==> src/rtl/pipeline_destination_tracker_if.sv <==
// Bundle of ID-stage inputs, hazard controls and EX/MEM/WB tracking outputs
// exchanged between the hazard/forwarding logic (master) and the tracker (slave).
interface pipeline_destination_tracker_if #(
    parameter int REG_ADDR_W  = 5,
    parameter int STALL_CNT_W = 16
);
    logic [REG_ADDR_W-1:0]  id_destination;
    logic                   id_rf_enable;
    logic                   id_load_instruction;
    logic                   id_valid;
    logic                   load_enable;
    logic                   nop_signal;
    logic                   flush;

    logic [REG_ADDR_W-1:0]  ex_destination;
    logic [REG_ADDR_W-1:0]  mem_destination;
    logic [REG_ADDR_W-1:0]  wb_destination;
    logic                   ex_rf_enable;
    logic                   mem_rf_enable;
    logic                   wb_rf_enable;
    logic                   ex_load_instruction;
    logic                   mem_load_instruction;
    logic [STALL_CNT_W-1:0] stall_count;
    logic [STALL_CNT_W-1:0] flush_count;
    logic                   pipe_empty;

    modport master (
        output id_destination, id_rf_enable, id_load_instruction, id_valid,
               load_enable, nop_signal, flush,
        input  ex_destination, mem_destination, wb_destination,
               ex_rf_enable, mem_rf_enable, wb_rf_enable,
               ex_load_instruction, mem_load_instruction,
               stall_count, flush_count, pipe_empty
    );

    modport slave (
        input  id_destination, id_rf_enable, id_load_instruction, id_valid,
               load_enable, nop_signal, flush,
        output ex_destination, mem_destination, wb_destination,
               ex_rf_enable, mem_rf_enable, wb_rf_enable,
               ex_load_instruction, mem_load_instruction,
               stall_count, flush_count, pipe_empty
    );
endinterface

==> src/rtl/pipeline_destination_tracker.sv <==
// EX->MEM->WB destination tracking chain with bubble/flush insertion and
// saturating stall/flush statistics; the back end drains every cycle.
module pipeline_destination_tracker #(
    parameter int REG_ADDR_W         = 5,
    parameter bit ZERO_REG_HARDWIRED = 1'b1,
    parameter int STALL_CNT_W        = 16
) (
    input logic clk,
    input logic reset,
    pipeline_destination_tracker_if.slave bus
);
    // Handshake: the hazard unit never holds ID (load_enable=0) without also
    // injecting a bubble (nop_signal=1); the tracker tolerates it regardless.

    logic [REG_ADDR_W-1:0]  ex_dest_q, mem_dest_q, wb_dest_q;
    logic                   ex_rf_q, mem_rf_q, wb_rf_q;
    logic                   ex_ld_q, mem_ld_q;
    logic [STALL_CNT_W-1:0] stall_q, flush_q;
    logic                   empty_q;

    logic [REG_ADDR_W-1:0]  ex_dest_n;
    logic                   ex_rf_n;
    logic                   ex_ld_n;
    logic                   bubble;

    always_comb begin
        bubble    = bus.flush | bus.nop_signal | ~bus.id_valid;
        ex_dest_n = '0;
        ex_rf_n   = 1'b0;
        ex_ld_n   = 1'b0;
        if (!bubble) begin
            ex_dest_n = bus.id_destination;
            ex_rf_n   = bus.id_rf_enable &
                        ~(ZERO_REG_HARDWIRED && (bus.id_destination == '0));
            // A load that never writes (incl. to r0) cannot cause a load-use stall.
            ex_ld_n   = bus.id_load_instruction & ex_rf_n;
        end
    end

    always_ff @(posedge clk) begin
        if (reset) begin
            ex_dest_q  <= '0;
            mem_dest_q <= '0;
            wb_dest_q  <= '0;
            ex_rf_q    <= 1'b0;
            mem_rf_q   <= 1'b0;
            wb_rf_q    <= 1'b0;
            ex_ld_q    <= 1'b0;
            mem_ld_q   <= 1'b0;
            stall_q    <= '0;
            flush_q    <= '0;
            empty_q    <= 1'b1;
        end else begin
            ex_dest_q  <= ex_dest_n;
            ex_rf_q    <= ex_rf_n;
            ex_ld_q    <= ex_ld_n;
            mem_dest_q <= ex_dest_q;
            mem_rf_q   <= ex_rf_q;
            mem_ld_q   <= ex_ld_q;
            wb_dest_q  <= mem_dest_q;
            wb_rf_q    <= mem_rf_q;
            // Next-state view: new EX, new MEM (old EX), new WB (old MEM).
            empty_q    <= ~(ex_rf_n | ex_rf_q | mem_rf_q);
            if (bus.nop_signal && (stall_q != '1))
                stall_q <= stall_q + STALL_CNT_W'(1);
            if (bus.flush && bus.id_valid && (flush_q != '1))
                flush_q <= flush_q + STALL_CNT_W'(1);
        end
    end

    assign bus.ex_destination       = ex_dest_q;
    assign bus.mem_destination      = mem_dest_q;
    assign bus.wb_destination       = wb_dest_q;
    assign bus.ex_rf_enable         = ex_rf_q;
    assign bus.mem_rf_enable        = mem_rf_q;
    assign bus.wb_rf_enable         = wb_rf_q;
    assign bus.ex_load_instruction  = ex_ld_q;
    assign bus.mem_load_instruction = mem_ld_q;
    assign bus.stall_count          = stall_q;
    assign bus.flush_count          = flush_q;
    assign bus.pipe_empty           = empty_q;

    illegal_hold_check: assert property (@(posedge clk) disable iff (reset)
        !(!bus.load_enable && !bus.nop_signal));
endmodule

==> src/flat_wrapper.sv <==
// flat-port wrapper written by rule: the top's interface ports become plain ports
module pipeline_destination_tracker_flat 
#(
    parameter int REG_ADDR_W         = 5,
    parameter bit ZERO_REG_HARDWIRED = 1'b1,
    parameter int STALL_CNT_W        = 16
)
  (clk, reset, bus_id_destination, bus_id_rf_enable, bus_id_load_instruction, bus_id_valid, bus_load_enable, bus_nop_signal, bus_flush, bus_ex_destination, bus_mem_destination, bus_wb_destination, bus_ex_rf_enable, bus_mem_rf_enable, bus_wb_rf_enable, bus_ex_load_instruction, bus_mem_load_instruction, bus_stall_count, bus_flush_count, bus_pipe_empty);
  pipeline_destination_tracker_if #(.REG_ADDR_W(REG_ADDR_W), .STALL_CNT_W(STALL_CNT_W)) bus_i ();
  input logic clk;
  input logic reset;
  input wire logic [$bits(bus_i.id_destination)-1:0] bus_id_destination;
  input wire logic [$bits(bus_i.id_rf_enable)-1:0] bus_id_rf_enable;
  input wire logic [$bits(bus_i.id_load_instruction)-1:0] bus_id_load_instruction;
  input wire logic [$bits(bus_i.id_valid)-1:0] bus_id_valid;
  input wire logic [$bits(bus_i.load_enable)-1:0] bus_load_enable;
  input wire logic [$bits(bus_i.nop_signal)-1:0] bus_nop_signal;
  input wire logic [$bits(bus_i.flush)-1:0] bus_flush;
  output wire logic [$bits(bus_i.ex_destination)-1:0] bus_ex_destination;
  output wire logic [$bits(bus_i.mem_destination)-1:0] bus_mem_destination;
  output wire logic [$bits(bus_i.wb_destination)-1:0] bus_wb_destination;
  output wire logic [$bits(bus_i.ex_rf_enable)-1:0] bus_ex_rf_enable;
  output wire logic [$bits(bus_i.mem_rf_enable)-1:0] bus_mem_rf_enable;
  output wire logic [$bits(bus_i.wb_rf_enable)-1:0] bus_wb_rf_enable;
  output wire logic [$bits(bus_i.ex_load_instruction)-1:0] bus_ex_load_instruction;
  output wire logic [$bits(bus_i.mem_load_instruction)-1:0] bus_mem_load_instruction;
  output wire logic [$bits(bus_i.stall_count)-1:0] bus_stall_count;
  output wire logic [$bits(bus_i.flush_count)-1:0] bus_flush_count;
  output wire logic [$bits(bus_i.pipe_empty)-1:0] bus_pipe_empty;
  assign bus_i.id_destination = bus_id_destination;
  assign bus_i.id_rf_enable = bus_id_rf_enable;
  assign bus_i.id_load_instruction = bus_id_load_instruction;
  assign bus_i.id_valid = bus_id_valid;
  assign bus_i.load_enable = bus_load_enable;
  assign bus_i.nop_signal = bus_nop_signal;
  assign bus_i.flush = bus_flush;
  assign bus_ex_destination = bus_i.ex_destination;
  assign bus_mem_destination = bus_i.mem_destination;
  assign bus_wb_destination = bus_i.wb_destination;
  assign bus_ex_rf_enable = bus_i.ex_rf_enable;
  assign bus_mem_rf_enable = bus_i.mem_rf_enable;
  assign bus_wb_rf_enable = bus_i.wb_rf_enable;
  assign bus_ex_load_instruction = bus_i.ex_load_instruction;
  assign bus_mem_load_instruction = bus_i.mem_load_instruction;
  assign bus_stall_count = bus_i.stall_count;
  assign bus_flush_count = bus_i.flush_count;
  assign bus_pipe_empty = bus_i.pipe_empty;
  pipeline_destination_tracker #(.REG_ADDR_W(REG_ADDR_W), .ZERO_REG_HARDWIRED(ZERO_REG_HARDWIRED), .STALL_CNT_W(STALL_CNT_W)) u_core (.clk(clk), .reset(reset), .bus(bus_i));
endmodule
==> config.mk <==
export PLATFORM = asap7
export DESIGN_NAME = pipeline_destination_tracker_flat
export DESIGN_NICKNAME = d
export VERILOG_FILES = /design/src/rtl/pipeline_destination_tracker_if.sv /design/src/rtl/pipeline_destination_tracker.sv /design/src/flat_wrapper.sv
export SDC_FILE = /design/constraint.sdc
export NUM_CORES = 1
export LEC_CHECK = 0
export ABC_AREA = 0
export ABC_CLOCK_PERIOD_IN_PS = 314
export BUFFER_PORTS_ARGS = -buffer_cell BUFx4_ASAP7_75t_R
export CORE_AREA = 1 1 8.5 9.4
export CORNER = BC
export DETAILED_ROUTE_END_ITERATION = 6
export DIE_AREA = 0 0 9.5 10.4
export GPL_TIMING_DRIVEN = 1
export MAX_ROUTING_LAYER = M5
export PLACE_DENSITY = 0.9
export SLEW_MARGIN = 10
export SYNTH_ARGS = -nofsm -noshare
export SYNTH_HDL_FRONTEND = slang
export SYNTH_SLANG_ARGS = --single-unit
==> constraint.sdc <==
# times in ps, capacitances in fF
create_clock -name clk -period 314 [get_ports clk]
set_input_delay 31.4 -clock clk [delete_from_list [all_inputs] [get_ports clk]]
set_output_delay 31.4 -clock clk [all_outputs]
set_load 0.5 [all_outputs]
==> results of run 1 <==
## stage by stage
| step | cells | power (mW) | hold WS [ps] | cell area [µm²] |
|---|---|---|---|---|
| 5_1_grt | 395 | 0.426 | 0.691 | 42.8 |
| 3_5_place_dp | 386 | 0.295 | 36.6 | 42.0 |
| 2_1_floorplan | 269 | 0.283 | 31.4 | 34.3 |
| 4_1_cts | 395 | 0.417 | 3.26 | 42.8 |
| 3_3_place_gp | 386 | 0.294 | 36.4 | 42.0 |
| 6_report | 395 | 0.415 | 4.49 | 42.8 |
## cell usage in the layout, fill, tap and decap left out
cell      Yosys  layout
NOR2x1       26      26
AOI21x1       9       9
NOR3x1        4       4
OR5x1         4       4
AND5x1        6       6
OA211x2       6       6
NAND2x2       1       1
BUFx2         5       6
AOI211x1      1       1
BUFx3         1       1
OAI21x1       2       2
AOI221x1      3       3
OR3x1        11      11
AND4x1        2       2
OR2x2         3       3
AND3x1       11      11
INVx1        59      59
AO21x1       19      19
OA21x2        2       2
NAND2x1       6       6
AND2x2        8       8
BUFx4         0      64
OR4x1        14      14
AO31x2        2       2
INVx3         0       2
NAND3x1       4       4
AND3x2        3       3
OR4x2         2       2
BUFx12        0       1
DFFHQNx1     53      53
## how the worst max path moves through the flow
stage / slack, ps / cells past startpoint / endpoint / from
final: 96 / 4 / u_core.bus.flush_count[5] / u_core.bus.flush_count[0]
after floorplan: 115 / 6 / u_core.bus.flush_count[5] / u_core.bus.flush_count[0]
after global routing: 90 / 4 / u_core.bus.stall_count[5] / u_core.bus.stall_count[12]
after global placement: 98 / 4 / u_core.bus.flush_count[3] / u_core.bus.flush_count[0]
after CTS: 98 / 4 / u_core.bus.flush_count[5] / u_core.bus.flush_count[0]
after detailed placement: 97 / 4 / u_core.bus.flush_count[5] / u_core.bus.flush_count[0]
## flip-flops by register name (all words and copies together), names as in the netlist
register / flops
u_core.bus.pipe_empty: 1
u_core.bus.wb_rf_enable: 1
u_core.bus.wb_destination: 5
u_core.bus.mem_load_instruction: 1
u_core.bus.ex_rf_enable: 1
u_core.bus.ex_load_instruction: 1
u_core.bus.mem_rf_enable: 1
u_core.bus.flush_count: 16
u_core.bus.mem_destination: 5
u_core.bus.ex_destination: 5
u_core.bus.stall_count: 16
## synth_stat cells, types with 5 or more instances
cell type	number
DFFHQNx1	53
AND5x1	6
AND3x1	11
NAND2x1	6
BUFx2	5
AOI21x1	9
AND2x2	8
OR3x1	11
OR4x1	14
NOR2x1	26
AO21x1	19
INVx1	59
OA211x2	6
## layout make-up
type / instances / area [µm²]
fillers: 320 / 17.6
multi-input cells: 149 / 15.6
flip-flops and latches: 53 / 15.5
repair buffers: 66 / 6.69
inverters: 59 / 2.58
well taps: 60 / 1.75
clock buffers: 6 / 0.598
clock inverters: 2 / 0.146
## critical path, stage by stage, from the launching register on
cell,delay (ps)
DFFHQNx1,56
OR4x1,53
OR4x2,59
NAND2x1,18
AND3x2,22
## cells by family (layout without fill, tap and decap cells)
| kind of cell | after synthesis | in the layout |
|---|---|---|
| buf+inv | 67 | 133 |
| flops | 53 | 53 |
| compound gates | 44 | 44 |
| simple gates | 105 | 105 |
## power groups by stage
stage | clock network, mW | logic [mW] | registers (mW)
2_1_floorplan | 0 | 0.0149 | 0.268
3_3_place_gp | 0 | 0.0260 | 0.268
3_5_place_dp | 0 | 0.0264 | 0.268
4_1_cts | 0.132 | 0.0268 | 0.259
5_1_grt | 0.139 | 0.0278 | 0.259
6_report | 0.130 | 0.0266 | 0.259
## metal layers
metal	GRT usage, %	up-vias	share of wire (%)
M1	-	1027	-
M4	2.77	51	9.2
M5	3.09	0	5.3
M6	-	0	0
M2	16.5	1263	35
M3	16.5	146	50
M7	-	-	0
==> reports/qor.yml, run 1 <==
run_status:
  status: "finished, final reports clean"
yosys:
  yosysTopAreaCellShare_pct: 45.0
  yosys.area.top_type: "DFFHQNx1"
  synth_top_flop_cell: "DFFHQNx1"
  synth.distinct_cells: 28
  async_flop_share_pct: 0
  ys_warn_count: 1
  synth_area_um2: 34.3
  synth-compound-area-share_pct: 14.9
  postSynthAreaPerCell_um2: 0.128
  synth-xor-area-share_pct: 0
  synthCells: 269
  synth_comb_area_leader: "simple AND/OR/NAND/NOR gates"
  syn_nets: 282
  synth-simple-area-share_pct: 30.4
  synth_seq_cells: 53
  synthTopCellsByArea: "DFFHQNx1 45%, INVx1 7.5%, NOR2x1 6.6%, AO21x1 4.8%, OR4x1 4.2%"
  yosysSeqAreaShare_pct: 45.0
  synthAdderAreaFrac_pct: 0
clocking:
  cts_root_buf: "BUFx2"
  path_clk_slew_ps: 34
  tritoncts: "built"
  clkLatencyLatePin_ps: 44
  cts_buffer_depth: 2
  cts_sinks: 53
  htree_levels: 2
  postCtsSetupRepairBufs: 0
  numCtsBuffers: 5
  cts_resized: 0
  hold_buffers: 1
grt:
  track_usage_pct: 10.4
  grt_max_degree: 29
  grt_overflow_total: 0
  grt_pass1_vias: 2350
  grt_pass1_wl_um: 1030
critical_path:
  cp_data_required_time_ps: 351
  r2r-start: "u_core.bus.flush_count[0]"
  worst_setup_path_end_kind: "register"
  arrival_ps: 255
  start_kind: "register"
  rrSetupSlack_ps: 96
  crit_type: "register to register"
  worstPathMaxFanout: 15
  r2r_end: "u_core.bus.flush_count[5]"
  r2r_cells: 4
route:
  wl_m4_um: 57
  wl_um: 617
  vias_per_cell: 6.30
  wl_m3_um: 309
  num_vias: 2487
  wl_m2_um: 217
  drc_errors: 0
  drtAntennaViolNets: 0
  first_pass_iters: 4
  initialDrtViolationCount: 47
  wl_per_cell_um: 1.56
sta:
  rsz0062_at_grt: "false"
  slew_violations: 0
  setup_viol: 0
  finalSetupTns_ps: 0
  finClkSkew_ps: 4.90
  finalHoldViolCount: 0
  layout_setup_ws_ps: 96.0
  worst_pin_slew_ps: 62.7
  slew_headroom_pct: 80.4
  fmax_ghz: 4.59
  fin_crit_ps: 218
  fin_crit_sh_pct: 69.4
die:
  fp.dieW_um: 9.50
  coreArea_um2: 60.4
  die-area_um2: 98.8
  start_util_pct: 56.9
  num_rows: 30
  io_pins: 66
  die_h_um: 10.4
finish:
  syn2layout_area_growth_pct: 24.6
  final_nets: 347
  drive_gt1_share_pct: 30.1
  antennaDiodeCount: 0
  final_util_pct: 70.9
power_and_ir_drop:
  p_leak_nw: 26.3
  peakVddDrop_v: 0.00212
  seqPwrFrac_pct: 62.3
  combPwrFrac_pct: 6.4
  intPower_uw: 317
  powerDensity_nw_per_um2: 9700
  switching_power_uw: 98.3
  p_clk_share_pct: 31.3
  swShare_pct: 23.7
placement:
  place_ws_ps: 96.5
  hpwl_um: 480
  gp_congestion: 0.570
  port_buffers: 64
worst_hold_path:
  hold_class: "input port to register"
  min_delay_worst_endpoint: "u_core.bus.ex_destination[3]"
  min_path_cells: 2
  worstHoldStart: "bus_id_destination[3]"
flow_run:
  cap_violations: 0
(Power assumes the default switching activity.)
==> run 2, diff against run 1 <==
--- a/config.mk
+++ b/config.mk
@@ -5,16 +5,16 @@
 export SDC_FILE = /design/constraint.sdc
 export NUM_CORES = 1
 export LEC_CHECK = 0
-export ABC_AREA = 0
-export ABC_CLOCK_PERIOD_IN_PS = 314
+export ABC_AREA = 1
+export ABC_CLOCK_PERIOD_IN_PS = 200
 export BUFFER_PORTS_ARGS = -buffer_cell BUFx4_ASAP7_75t_R
-export CORE_AREA = 1 1 8.5 9.4
+export CORE_AREA = 1 1 9.6 10.7
 export CORNER = BC
 export DETAILED_ROUTE_END_ITERATION = 6
-export DIE_AREA = 0 0 9.5 10.4
+export DIE_AREA = 0 0 10.6 11.7
 export GPL_TIMING_DRIVEN = 1
 export MAX_ROUTING_LAYER = M5
-export PLACE_DENSITY = 0.9
+export PLACE_DENSITY = 0.82
 export SLEW_MARGIN = 10
 export SYNTH_ARGS = -nofsm -noshare
 export SYNTH_HDL_FRONTEND = slang
==> constraint.sdc (replaced) <==
# times in ps, capacitances in fF
create_clock -name clk -period 200 [get_ports clk]
set_input_delay 20 -clock clk [delete_from_list [all_inputs] [get_ports clk]]
set_output_delay 20 -clock clk [all_outputs]
set_load 0.5 [all_outputs]
==> reports/qor.yml, run 2 <==
placement:
  gp_congestion: 0.572  # +0.44%
  port_buffers: 64  # unchanged
  dp_cells: 452  # +17%
  hpwl_um: 522  # +8.6%
yosys:
  synthTopCellsByArea: "DFFHQNx1 39%, NOR2x1 10%, AOI21x1 8.0%, NAND2x1 6.9%, INVx1 6.3%"
  synth_area_um2: 39.4  # +15%
  ys_top_cells_by_count: "57 x INVx1, 53 x DFFHQNx1, 45 x NOR2x1"
  synthCells: 318  # +18%
  yosysSeqAreaShare_pct: 39.3  # -5.7 points
  synth_seq_cells: 53  # unchanged
  yosysTopAreaCellShare_pct: 39.3  # -5.7 points
  postSynthAreaPerCell_um2: 0.124  # -3.1%
  synth.distinct_cells: 23  # -18%
  ys_warn_count: 1  # unchanged
  yosysMostFrequentCell: "INVx1"
  yosys.area.top_type: "DFFHQNx1"
  syn_nets: 331  # +17%
  synth_top_flop_cell: "DFFHQNx1"
  async_flop_share_pct: 0  # unchanged
flow_run:
  cap_violations: 0  # unchanged
worst_hold_path:
  hold_class: "input port to register"
  min_path_cells: 3  # +1
sta:
  slew_headroom_pct: 82.8  # +2.4 points
  finClkSkew_ps: 5.90  # +0.999 ps
  finalHoldViolCount: 0  # unchanged
  worst_pin_slew_ps: 55.1  # -7.54 ps
  slew_violations: 0  # unchanged
  fmax_ghz: 5.38  # +17%
  fin_crit_sh_pct: 92.9  # +23 points
  fin_crit_ps: 186  # -32.2 ps
  rsz0062_at_grt: "false"
  finalSetupTns_ps: 0  # unchanged
  setup_viol: 0  # unchanged
route:
  vias_per_cell: 5.54  # -12%
  drc_errors: 0  # unchanged
  first_pass_iters: 3  # -1
  wl_per_cell_um: 1.38  # -12%
  num_vias: 2636  # +6.0%
  wl_um: 656  # +6.3%
  drtAntennaViolNets: 0  # unchanged
  initialDrtViolationCount: 49  # +4.3%
critical_path:
  start_kind: "register"
  worstPathMaxFanout: 11  # -4
  arrival_ps: 220  # -36 ps
  worst_setup_path_end_kind: "register"
  max_stage_delay_ps: 55  # -4 ps
  crit_type: "register to register"
  r2r_cells: 7  # +3
  path_cells: "NOR2x1 > NAND2x1 > NOR2x1 > AOI21x1 > BUFx3 > OAI21x1 > AOI21x1"
  cpMaxStageDelayCell: "DFFHQNx1"
  cp_data_required_time_ps: 234  # -118 ps
clocking:
  numCtsBuffers: 5  # unchanged
  cts_resized: 0  # unchanged
  cts_buffer_depth: 2  # unchanged
  cts_root_buf: "BUFx2"
  tritoncts: "built"
  htree_levels: 2  # unchanged
  cts_sinks: 53  # unchanged
  clkLatencyLatePin_ps: 46  # +2 ps
  path_clk_slew_ps: 42  # +8 ps
finish:
  antennaDiodeCount: 0  # unchanged
  syn2layout_area_growth_pct: 27.7
  drive_gt1_share_pct: 38.2  # +8.0 points
  layout_commonest_cell: "BUFx4"
  multi_input_area_um2: 20.1  # +29%
  layout_common_cells: "64 x BUFx4, 57 x INVx1, 53 x DFFHQNx1"
  final_util_pct: 62.3  # -8.6 points
  seqCellArea_um2: 15.5  # unchanged
  fin_cells: 476  # +21%
  final_nets: 418  # +20%
  n_fill_cell: 462  # +44%
grt:
  grt_pass1_vias: 2628  # +12%
  grt_max_degree: 20  # -31%
  grt_pass1_wl_um: 1140  # +11%
  grt_overflow_total: 0  # unchanged
  track_usage_pct: 9.18  # -1.2 points
power_and_ir_drop:
  powerDensity_nw_per_um2: 13900  # +43%
  seqPwrFrac_pct: 58.9  # -3.4 points
  p_clk_share_pct: 29.7  # -1.6 points
  p_leak_nw: 30.7  # +17%
  switching_power_uw: 201  # +100%
  combPwrFrac_pct: 11.4  # +5.0 points
  intPower_uw: 496  # +57%
  swShare_pct: 28.8  # +5.1 points
  peakVddDrop_v: 0.00417  # +97%
die:
  die_h_um: 11.7  # +12%
  io_pins: 66  # unchanged
  start_util_pct: 48.8  # -8.1 points
  num_rows: 35  # +17%
  fp.dieW_um: 10.6  # +12%
  die-area_um2: 124  # +26%
  coreArea_um2: 80.6  # +34%
run_status:
  status: "finished, final reports clean"
run 2: repair_timing:
| item | 4_1_cts | 5_1_grt |
|---|---|---|
| endpoints found under the hold margin | 13 | 1 |
| hold buffers | 14 | 1 |
| endpoints found under the setup margin | 0 | 1 |
| setup buffers | 0 | 1 |
run 2: cell type report:
class	count	area share (%)
clock inverters	3	1.54
multi-input cells	193	40.1
inverters	63	5.69
flip-flops and latches	53	30.8
repair buffers	89	17.2
clock buffers	5	0.725
well taps	70	4.06
run 2: cell families after synthesis:
logic type / synth area share (%)
AO/OA/AOI/OAI: 15.7
XOR/XNOR: 2.04
buffers and inverters: 9.56
flip-flops: 39.3
AND/OR/NAND/NOR: 33.4
run 2: metrics by stage:
stage                     total power, mW  area [µm²]  hold slack, ps  setup slack [ps]
after global placement              0.498        47.9            36.1              12.2
after floorplan                     0.477        39.4            20.6              19.9
after global routing                0.717        50.2            5.35              6.35
final                               0.697        50.2            5.95              14.2
after detailed placement            0.498        47.9            36.5              9.76
after CTS                           0.699        50.0            1.01              7.70
run 2: layer usage:
metal | GRT usage [%] | vias to the layer above | routed length [µm]
M2 | 16.0 | 1344 | 264
M1 | - | 1137 | -
M3 | 13.8 | 119 | 314
M5 | 2.29 | 0 | 31
M4 | 2.24 | 36 | 45
M6 | - | 0 | 0
M7 | - | - | 0
run 2: worst paths after layout:
check | from | end | slack, ps
hold / removal | bus_id_valid | u_core.bus.ex_destination[1] | 6
setup reg to reg | u_core.bus.flush_count[9] | u_core.bus.flush_count[0] | 14
setup / recovery | u_core.bus.flush_count[9] | u_core.bus.flush_count[0] | 14
hold reg to reg | u_core.bus.ex_destination[4] | u_core.bus.mem_destination[4] | 35
run 2: critical path: cells and delay by family (launching register included):
kind | cells | cell delay (ps)
compound gates | 3 | 38
buf+inv | 1 | 26
flops | 1 | 55
simple gates | 3 | 52
run 2: power groups by stage:
stage | clock, mW | combinational (mW) | sequential [mW]
3_5_place_dp | 0 | 0.0729 | 0.425
6_report | 0.207 | 0.0798 | 0.411
4_1_cts | 0.210 | 0.0791 | 0.411
2_1_floorplan | 0 | 0.0519 | 0.425
3_3_place_gp | 0 | 0.0723 | 0.425
5_1_grt | 0.222 | 0.0836 | 0.412
==> run 3, diff against run 2 <==
--- a/config.mk
+++ b/config.mk
@@ -8,13 +8,15 @@
 export ABC_AREA = 1
 export ABC_CLOCK_PERIOD_IN_PS = 200
 export BUFFER_PORTS_ARGS = -buffer_cell BUFx4_ASAP7_75t_R
-export CORE_AREA = 1 1 9.6 10.7
+export CELL_PAD_IN_SITES_DETAIL_PLACEMENT = 1
+export CELL_PAD_IN_SITES_GLOBAL_PLACEMENT = 1
+export CORE_AREA = 1 1 10.9 12
 export CORNER = BC
 export DETAILED_ROUTE_END_ITERATION = 6
-export DIE_AREA = 0 0 10.6 11.7
+export DIE_AREA = 0 0 11.9 13
 export GPL_TIMING_DRIVEN = 1
 export MAX_ROUTING_LAYER = M5
-export PLACE_DENSITY = 0.82
+export PLACE_DENSITY = 0.81
 export SLEW_MARGIN = 10
 export SYNTH_ARGS = -nofsm -noshare
 export SYNTH_HDL_FRONTEND = slang
==> reports/qor.yml, run 3 (synthesis results as in run 2) <==
clocking:
  cts_sinks: 53  # unchanged
  tritoncts: "built"
  numCtsBuffers: 5  # unchanged
  cts_root_buf: "BUFx4"
  cts_resized: 0  # unchanged
  htree_levels: 2  # unchanged
  clkLatencyLatePin_ps: 46  # about the same
  path_clk_slew_ps: 25  # -17 ps
  cts_buffer_depth: 2  # unchanged
route:
  first_pass_iters: 2  # -1
  drtAntennaViolNets: 0  # unchanged
  vias_per_cell: 5.56  # +0.36%
  wl_m4_um: 42  # -6.7%
  wl_um: 728  # +11%
  top_layer_used: "M5"
  wl_m3_um: 355  # +13%
  drc_errors: 0  # unchanged
  wl_m2_um: 285  # +8.0%
  wl_per_cell_um: 1.50  # +9.1%
  num_vias: 2690  # +2.0%
  initialDrtViolationCount: 38  # -22%
critical_path:
  path_delay_family: "simple AND/OR/NAND/NOR gates"
  cpMaxStageDelayCell: "DFFHQNx1"
  crit_type: "register to register"
  worst_setup_path_end_kind: "register"
  path_cells: "NOR2x1 > NAND2x1 > NOR2x2 > AOI21x1 > BUFx6f > BUFx3 > AOI21x1 > NOR2x2"
  start_kind: "register"
  path_buf_inv: 2  # +1
  worstPathMaxFanout: 17  # +6
  cp_data_required_time_ps: 238  # +5 ps
  max_stage_delay_ps: 46  # -8 ps
  arrival_ps: 224  # +5 ps
placement:
  gp_congestion: 0.571  # -0.31%
  port_buffers: 64  # unchanged
  placed_area_um2: 48.7  # +1.7%
  hpwl_um: 567  # +8.7%
grt:
  grt_pass1_vias: 2887  # +9.9%
  grt_overflow_total: 0  # unchanged
  grt_max_degree: 34  # +70%
  track_usage_pct: 8.12  # -1.1 points
  grt_pass1_wl_um: 1250  # +9.1%
die:
  fp.dieW_um: 11.9  # +12%
  num_rows: 40  # +14%
  die_h_um: 13  # +11%
  io_pins: 66  # unchanged
  coreArea_um2: 106  # +32%
  die-area_um2: 155  # +25%
  start_util_pct: 37.1  # -12 points
power_and_ir_drop:
  peakVddDrop_v: 0.00429  # +2.8%
  powerDensity_nw_per_um2: 14200  # +2.2%
  p_leak_nw: 31.2  # +1.5%
sta:
  finClkSkew_ps: 3.62  # -2.28 ps
  slew_headroom_pct: 70.6  # -12 points
  finalSetupTns_ps: 0  # unchanged
  fin_crit_ps: 186  # +0.265 ps
  finalHoldViolCount: 0  # unchanged
  setup_viol: 0  # unchanged
  fmax_ghz: 5.38  # -0.14%
  slew_violations: 0  # unchanged
  worst_pin_slew_ps: 94.2  # +39.1 ps
  rsz0062_at_grt: "false"
  fin_crit_sh_pct: 93.0  # +0.13 points
finish:
  syn2layout_area_growth_pct: 28.5
  layout_common_cells: "69 x BUFx4, 57 x INVx1, 53 x DFFHQNx1"
  antennaDiodeCount: 0  # unchanged
  drive_gt1_share_pct: 37.9  # -0.31 points
  layout_commonest_cell: "BUFx4"
  final_nets: 416  # -0.48%
  finalInstanceArea_um2: 50.5  # +0.61%
run_status:
  status: "finished, final reports clean"
worst_hold_path:
  hold_class: "input port to register"
flow_run:
  cap_violations: 0  # unchanged
[run 3: cell types whose count changed in the layout (fill, tap and decap cells not counted), sizes merged]
cell	delta
BUF	-2
[run 3: layout make-up]
cell class | instances | area, µm²
flip-flops and latches | 53 | 15.5
clock buffers | 5 | 0.510
fillers | 748 | 55.6
clock inverters | 3 | 0.773
inverters | 63 | 2.86
multi-input cells | 193 | 20.1
repair buffers | 87 | 8.49
well taps | 80 | 2.33
[run 3: final timing paths]
kind	to	slack (ps)	start	cells past startpoint
max	u_core.bus.stall_count[2]	14	u_core.bus.stall_count[8]	8
min	u_core.bus.stall_count[7]	1	bus_nop_signal	3
max reg2reg	u_core.bus.stall_count[2]	14	u_core.bus.stall_count[8]	8
min reg2reg	u_core.bus.mem_destination[1]	37	u_core.bus.ex_destination[1]	1
[run 3: power breakdown]
part | switching [mW] | internal [mW] | total (mW)
Clock | 0.153 | 0.0767 | 0.229
Sequential | 0.00468 | 0.403 | 0.408
Combinational | 0.0422 | 0.0375 | 0.0797
Total | 0.200 | 0.517 | 0.717
[run 3: routing by layer]
metal / track usage (%) / vias up
M1: - / 1133
M2: 12.6 / 1406
M3: 13.0 / 105
M4: 2.01 / 46
M5: 2.82 / 0
M6: - / 0
M7: - / -
[run 3: worst reg2reg max path, stage by stage (launching register included)]
cell and delay (ps):
DFFHQNx1 46, NOR2x1 17, NAND2x1 22, NOR2x2 12, AOI21x1 16, BUFx6f 22, BUFx3 24, AOI21x1 11
NOR2x2 8
[run 3: metrics by stage]
step | hold slack (ps) | setup WS (ps) | total power, mW | utilization, % | std cells
floorplan | 20.6 | 19.9 | 0.477 | - | 318
global placement | 36.7 | 14.4 | 0.500 | 45.9 | 468
detailed placement | 37.0 | 12.4 | 0.501 | 45.9 | 468
CTS | 0.231 | 13.9 | 0.723 | 47.6 | 484
global route | 0.102 | 4.10 | 0.738 | 47.6 | 484
finish | 1.43 | 14.0 | 0.717 | 47.6 | 484
[run 3: repair_timing]
action | 4_1_cts | 5_1_grt
endpoints found under the hold margin | 6 | 0
hold buffers | 8 | 0
setup buffers | 0 | 0
